$ cat src/rtl/reorder_buffer.sv
// Purpose    : in-order retirement queue of the Tomasulo core; hands out tags at issue,
//              captures ALU results, retires in order and broadcasts each commit.
// Latency    : result at edge N marks the entry done; commit pulse is registered after edge N+1.
// Backpressure: issue_ready = !full on the current count; issue while full is dropped;
//              rdy_in low freezes all state.
// Ports      : clk_in/rst_n_in clock and async active-low reset; rdy_in global enable;
//              flush_in discards all entries; issue_* allocate; have_execute/entry_execute/result
//              write back; qry1_*/qry2_* combinational operand lookup with same-cycle bypass;
//              have_commit/entry_commit/destination_commit/value_commit registered commit broadcast.
module reorder_buffer #(
    parameter int ROB_SIZE   = 16,
    parameter int ROB_ADDR_W = 4,
    parameter int TAG_W      = 5
) (
    input  logic              clk_in,
    input  logic              rst_n_in,
    input  logic              rdy_in,
    input  logic              flush_in,
    input  logic              issue_valid,
    input  logic [4:0]        issue_dest,
    output logic              issue_ready,
    output logic [TAG_W-1:0]  issue_tag,
    input  logic              have_execute,
    input  logic [TAG_W-1:0]  entry_execute,
    input  logic [31:0]       result,
    input  logic [TAG_W-1:0]  qry1_tag,
    input  logic [TAG_W-1:0]  qry2_tag,
    output logic              qry1_ready,
    output logic              qry2_ready,
    output logic [31:0]       qry1_value,
    output logic [31:0]       qry2_value,
    output logic              have_commit,
    output logic [TAG_W-1:0]  entry_commit,
    output logic [4:0]        destination_commit,
    output logic [31:0]       value_commit
);

    localparam logic [ROB_ADDR_W:0] SIZE_CNT = (ROB_ADDR_W+1)'(ROB_SIZE);
    localparam logic [TAG_W-1:0]    MAX_TAG  = TAG_W'(ROB_SIZE);

    logic [ROB_ADDR_W-1:0] head_q, head_d, tail_q, tail_d;
    logic [ROB_ADDR_W:0]   count_q, count_d;
    logic [ROB_SIZE-1:0]   busy_q, busy_d, done_q, done_d;
    logic [4:0]            dest_q  [ROB_SIZE];
    logic [4:0]            dest_d  [ROB_SIZE];
    logic [31:0]           value_q [ROB_SIZE];
    logic [31:0]           value_d [ROB_SIZE];

    logic                  have_commit_q, have_commit_d;
    logic [TAG_W-1:0]      entry_commit_q, entry_commit_d;
    logic [4:0]            dest_commit_q, dest_commit_d;
    logic [31:0]           value_commit_q, value_commit_d;

    logic                  full;
    logic                  issue_fire;
    logic                  commit_fire;
    logic                  exec_hit;
    logic [ROB_ADDR_W-1:0] exec_idx;
    logic                  exec_in_range;

    // Tags are index+1; tag 0 and tags beyond ROB_SIZE address nothing.
    assign exec_in_range = (entry_execute != '0) && (entry_execute <= MAX_TAG);
    assign exec_idx      = entry_execute[ROB_ADDR_W-1:0] - ROB_ADDR_W'(1);
    assign exec_hit      = have_execute && exec_in_range && busy_q[exec_idx];

    // Full is taken from the current count, so a same-cycle commit never opens a slot.
    assign full        = (count_q == SIZE_CNT);
    assign issue_fire  = issue_valid && !full;
    assign commit_fire = busy_q[head_q] && done_q[head_q];

    assign issue_ready = !full;
    assign issue_tag   = TAG_W'(tail_q) + TAG_W'(1);

    assign have_commit        = have_commit_q;
    assign entry_commit       = entry_commit_q;
    assign destination_commit = dest_commit_q;
    assign value_commit       = value_commit_q;

    always_comb begin
        head_d         = head_q;
        tail_d         = tail_q;
        count_d        = count_q;
        busy_d         = busy_q;
        done_d         = done_q;
        dest_d         = dest_q;
        value_d        = value_q;
        have_commit_d  = 1'b0;
        entry_commit_d = entry_commit_q;
        dest_commit_d  = dest_commit_q;
        value_commit_d = value_commit_q;

        if (rdy_in) begin
            if (flush_in) begin
                busy_d  = '0;
                done_d  = '0;
                head_d  = '0;
                tail_d  = '0;
                count_d = '0;
            end else begin
                if (exec_hit) begin
                    done_d[exec_idx]  = 1'b1;
                    value_d[exec_idx] = result;
                end
                // Commit reads the registered entry, so a result landing this cycle
                // retires no earlier than the following edge.
                if (commit_fire) begin
                    have_commit_d  = 1'b1;
                    entry_commit_d = TAG_W'(head_q) + TAG_W'(1);
                    dest_commit_d  = dest_q[head_q];
                    value_commit_d = value_q[head_q];
                    busy_d[head_q] = 1'b0;
                    done_d[head_q] = 1'b0;
                    head_d         = head_q + ROB_ADDR_W'(1);
                end
                // Tail slot is never busy when not full, so it cannot collide with
                // the writeback or commit above.
                if (issue_fire) begin
                    busy_d[tail_q] = 1'b1;
                    done_d[tail_q] = 1'b0;
                    dest_d[tail_q] = issue_dest;
                    tail_d         = tail_q + ROB_ADDR_W'(1);
                end
                count_d = count_q + (ROB_ADDR_W+1)'(issue_fire) - (ROB_ADDR_W+1)'(commit_fire);
            end
        end
    end

    always_ff @(posedge clk_in or negedge rst_n_in) begin
        if (!rst_n_in) begin
            head_q         <= '0;
            tail_q         <= '0;
            count_q        <= '0;
            busy_q         <= '0;
            done_q         <= '0;
            have_commit_q  <= 1'b0;
            entry_commit_q <= '0;
            dest_commit_q  <= '0;
            value_commit_q <= '0;
            for (int i = 0; i < ROB_SIZE; i++) begin
                dest_q[i]  <= '0;
                value_q[i] <= '0;
            end
        end else begin
            head_q         <= head_d;
            tail_q         <= tail_d;
            count_q        <= count_d;
            busy_q         <= busy_d;
            done_q         <= done_d;
            have_commit_q  <= have_commit_d;
            entry_commit_q <= entry_commit_d;
            dest_commit_q  <= dest_commit_d;
            value_commit_q <= value_commit_d;
            for (int i = 0; i < ROB_SIZE; i++) begin
                dest_q[i]  <= dest_d[i];
                value_q[i] <= value_d[i];
            end
        end
    end

    // Operand lookup: a result on the bus this cycle wins over the stored state.
    logic                  q1_in_range, q2_in_range;
    logic [ROB_ADDR_W-1:0] q1_idx, q2_idx;

    assign q1_in_range = (qry1_tag != '0) && (qry1_tag <= MAX_TAG);
    assign q2_in_range = (qry2_tag != '0) && (qry2_tag <= MAX_TAG);
    assign q1_idx      = qry1_tag[ROB_ADDR_W-1:0] - ROB_ADDR_W'(1);
    assign q2_idx      = qry2_tag[ROB_ADDR_W-1:0] - ROB_ADDR_W'(1);

    always_comb begin
        qry1_ready = 1'b0;
        qry1_value = '0;
        if (q1_in_range) begin
            if (have_execute && (entry_execute == qry1_tag)) begin
                qry1_ready = 1'b1;
                qry1_value = result;
            end else begin
                qry1_ready = busy_q[q1_idx] && done_q[q1_idx];
                qry1_value = value_q[q1_idx];
            end
        end
    end

    always_comb begin
        qry2_ready = 1'b0;
        qry2_value = '0;
        if (q2_in_range) begin
            if (have_execute && (entry_execute == qry2_tag)) begin
                qry2_ready = 1'b1;
                qry2_value = result;
            end else begin
                qry2_ready = busy_q[q2_idx] && done_q[q2_idx];
                qry2_value = value_q[q2_idx];
            end
        end
    end

endmodule

$ cat config.mk
export PLATFORM = ihp-sg13g2
export DESIGN_NAME = reorder_buffer
export DESIGN_NICKNAME = d
export VERILOG_FILES = /design/src/rtl/reorder_buffer.sv
export SDC_FILE = /design/constraint.sdc
export NUM_CORES = 2
export LEC_CHECK = 0
export ABC_CLOCK_PERIOD_IN_PS = 2450
export BUFFER_PORTS_ARGS = -buffer_cell sg13g2_buf_2
export CAP_MARGIN = 20
export CORE_UTILIZATION = 35
export CTS_CLUSTER_SIZE = 8
export DETAILED_ROUTE_END_ITERATION = 7
export PLACE_DENSITY = 0.51
export SYNTH_ARGS = -nofsm -noshare
export SYNTH_HDL_FRONTEND = slang
export SYNTH_SLANG_ARGS = --single-unit
$ cat constraint.sdc
create_clock -name clk_in -period 2.45 [get_ports clk_in]
set_clock_uncertainty 0.05 [all_clocks]
set_input_delay 0.49 -clock clk_in [delete_from_list [all_inputs] [get_ports clk_in]]
set_output_delay 0.49 -clock clk_in [all_outputs]
set_load 0.005 [all_outputs]
==> metrics.txt <==
total grt overflow 0; synthesis-stage register bit count between 600 and 700; Placed Area 80300 sq um; row count about 120; CP required ~1.9 ns; Clock Tree Root buf_16; first-pass GRT wire length ~280000 um; total power about 28000 uW; top_reg_cell synth dfrbpq_1; sequential area share after synthesis between 40% and 50%; CP Max Fanout 7; pin count of the biggest net entering global routing 17; WS Path Type in2out; worst relative slew slack between 70% and 80%; Routed wire per std cell roughly 54 um; Sw Ratio 17.2%; pre-CTS WS -0.221 ns; core area 214000 sq um; vias in the first global route around 30000; unrepaired setup endpoints after global routing yes; die area approximately 250000 sq um; Setup crit end kind primary output; share of cells above drive strength 1 approximately 17%; CTS clock-pin slew for the worst setup and hold paths 0.03 ns; post-route ant nets 0; Total GRT Usage between 10% and 20%; Seq pwr share ~55%; CTS tree built; failing checks max-fanout violations; num tapcells 0; outcome finished with violations; P_leak 8.62 uW; Buffers on Ports ~170; syn_nets between 3000 and 4000; Layout area overhead 14.2%; Net Switching ~5000 uW; io pins approximately 170; via count a little under 30000; Final nets about 3800; antenna violations before repair 0; Period minus WS final between 2 and 2.5 ns; Syn Std Cell Area 75200 sq um; Layout Utilization 40.2%; Skew-Pair Late Insertion Delay between 0.3 and 0.4 ns; Clock Path Buffers 3; DRT iter0 DRCs 1938; Post-CTS Hold Fix Bufs 0; Routability Congestion 0.475; Die Height ~500 um; max-slew violation count 0; combinational share of power around 8.6%; DR DRC count 0; Mapped Cells 3104; max-cap viol count 0; Tcrit/Tclk final between 90 and 100%; # setup viols final 0; peak supply drop 9.65 mV; final instance area 85900 sq um; final hold violation count 0; max-fanout violation count 1; final WL 201000 um; clk sinks 680; DP Wirelength between 150000 and 200000 um; PD cells ~330 nW/um^2; actual slew at the worst max-slew pin between 0.5 and 0.6 ns; vias per std cell 7.97; clock buffer count from CTS approximately 100; post-route worst setup slack 0.0680 ns; drt pass-1 iters 5; # diodes 0; power share of the clock group a little over a third; depth of the CTS H-tree 4; hold crit path type reg2reg; Die X around 500 um; syn_area_per_cell between 20 and 25 sq um; Int Pwr around 24000 uW; synth warn 1; Cell variety after synth 33; Initial Utilization 35.2%; Startpoint Class primary input; FMAX ~420 MHz; Critical Path AT roughly 1.8 ns
==> critical path: stages <==
cell,delay (ns)
buf_2,0.11
buf_1,0.22
inv_1,0.16
nand2_1,0.07
xnor2_1,0.20
buf_4,0.23
buf_1,0.18
a221oi_1,0.07
buf_2,0.11
==> cell families after synthesis <==
family | count (synthesis) | synth area share [%]
multiplexers | 1201 | 40.2
flip-flops | 680 | 44.3
AND/OR/NAND/NOR | 478 | 5.28
buffers and inverters | 434 | 5.95
AO/OA/AOI/OAI | 290 | 3.85
XOR/XNOR | 21 | 0.405
==> cells in the final DEF (no fill, tap or decap), types with 88 or more instances in the layout <==
cell type  synthesis  final
dfrbpq_1         680    680
buf_8              5    107
mux2_1           777    777
mux4_1           424    424
buf_16            22    121
a22oi_1           90     90
buf_1            225    387
buf_2            110    312
nand2_1          210    210
a21oi_1           93     88
==> sequential cells by signal (all words and copies together), names as in the netlist <==
name,count
destination_commit,5
value_commit,32
count_q,5
done_q,16
tail_q,4
have_commit,1
busy_q,16
entry_commit,5
head_q,4
dest_q,80
value_q,512
==> path summary, 6_finish.rpt <==
kind,start,endpoint,slack (ns),cells past startpoint
worst max-delay path,qry1_tag[3],qry1_value[14],0.07,9
worst min-delay path,entry_commit[2],entry_commit[2],0.24,2
worst max register to register,head_q[0],value_commit[26],0.31,8
worst min register to register,entry_commit[2],entry_commit[2],0.24,2
max in group asynchronous,rst_n_in,dest_q[44],1.19,5
min in group asynchronous,rst_n_in,dest_q[11],0.38,1
==> cell type report <==
type,instances,area (sq um)
fill,12400,128000
multi-input combinational,1990,37500
sequential,680,33300
timing repair buffer,897,9730
clock buffer,113,5130
inverter,35,191
==> cells in the mapped netlist, types with 35 or more instances <==
library cell / n / area, sq um
a21oi_1: 93 / 844
a22oi_1: 90 / 976
buf_1: 225 / 1630
buf_2: 110 / 998
buf_4: 37 / 537
dfrbpq_1: 680 / 33300
inv_1: 35 / 191
mux2_1: 777 / 14100
mux4_1: 424 / 16200
nand2_1: 210 / 1520
nand3_1: 62 / 562
nor2_1: 52 / 377
o21ai_1: 86 / 780
==> layer usage <==
metal / wire length (um) / vias to the layer above / global-route usage, %
Metal3: 93000 / 802 / 16.9
Metal5: 111 / - / 0
Metal2: 101000 / 14800 / 23.9
Metal4: 6410 / 12 / 0.428
Metal1: - / 14000 / -
==> power by group through the flow <==
stage	Combinational [uW]	Sequential [uW]	Clock [uW]
2_1_floorplan	1580	15800	0
3_3_place_gp	2380	15900	0
3_5_place_dp	2420	15900	0
4_1_cts	2440	15800	10300
5_1_grt	2620	15800	10700
6_report	2460	15800	10300
==> repair_timing <==
item	4_1_cts	5_1_grt
setup buffers	4	6
endpoints found under the hold margin	0	0
gates resized for setup	23	45
pin swaps	5	12
setup endpoints to repair	39	50
==> stage by stage <==
stage / setup TNS, ns / hold WS, ns / cells
6_report: 0 / 0.238 / 3715
5_1_grt: -0.0235 / 0.183 / 3715
2_1_floorplan: 0 / 0.220 / 3104
4_1_cts: 0 / 0.172 / 3709
3_3_place_gp: -3.61 / 0.225 / 3592
3_5_place_dp: -4.29 / 0.231 / 3592
Power figures use the tool's default switching activity.
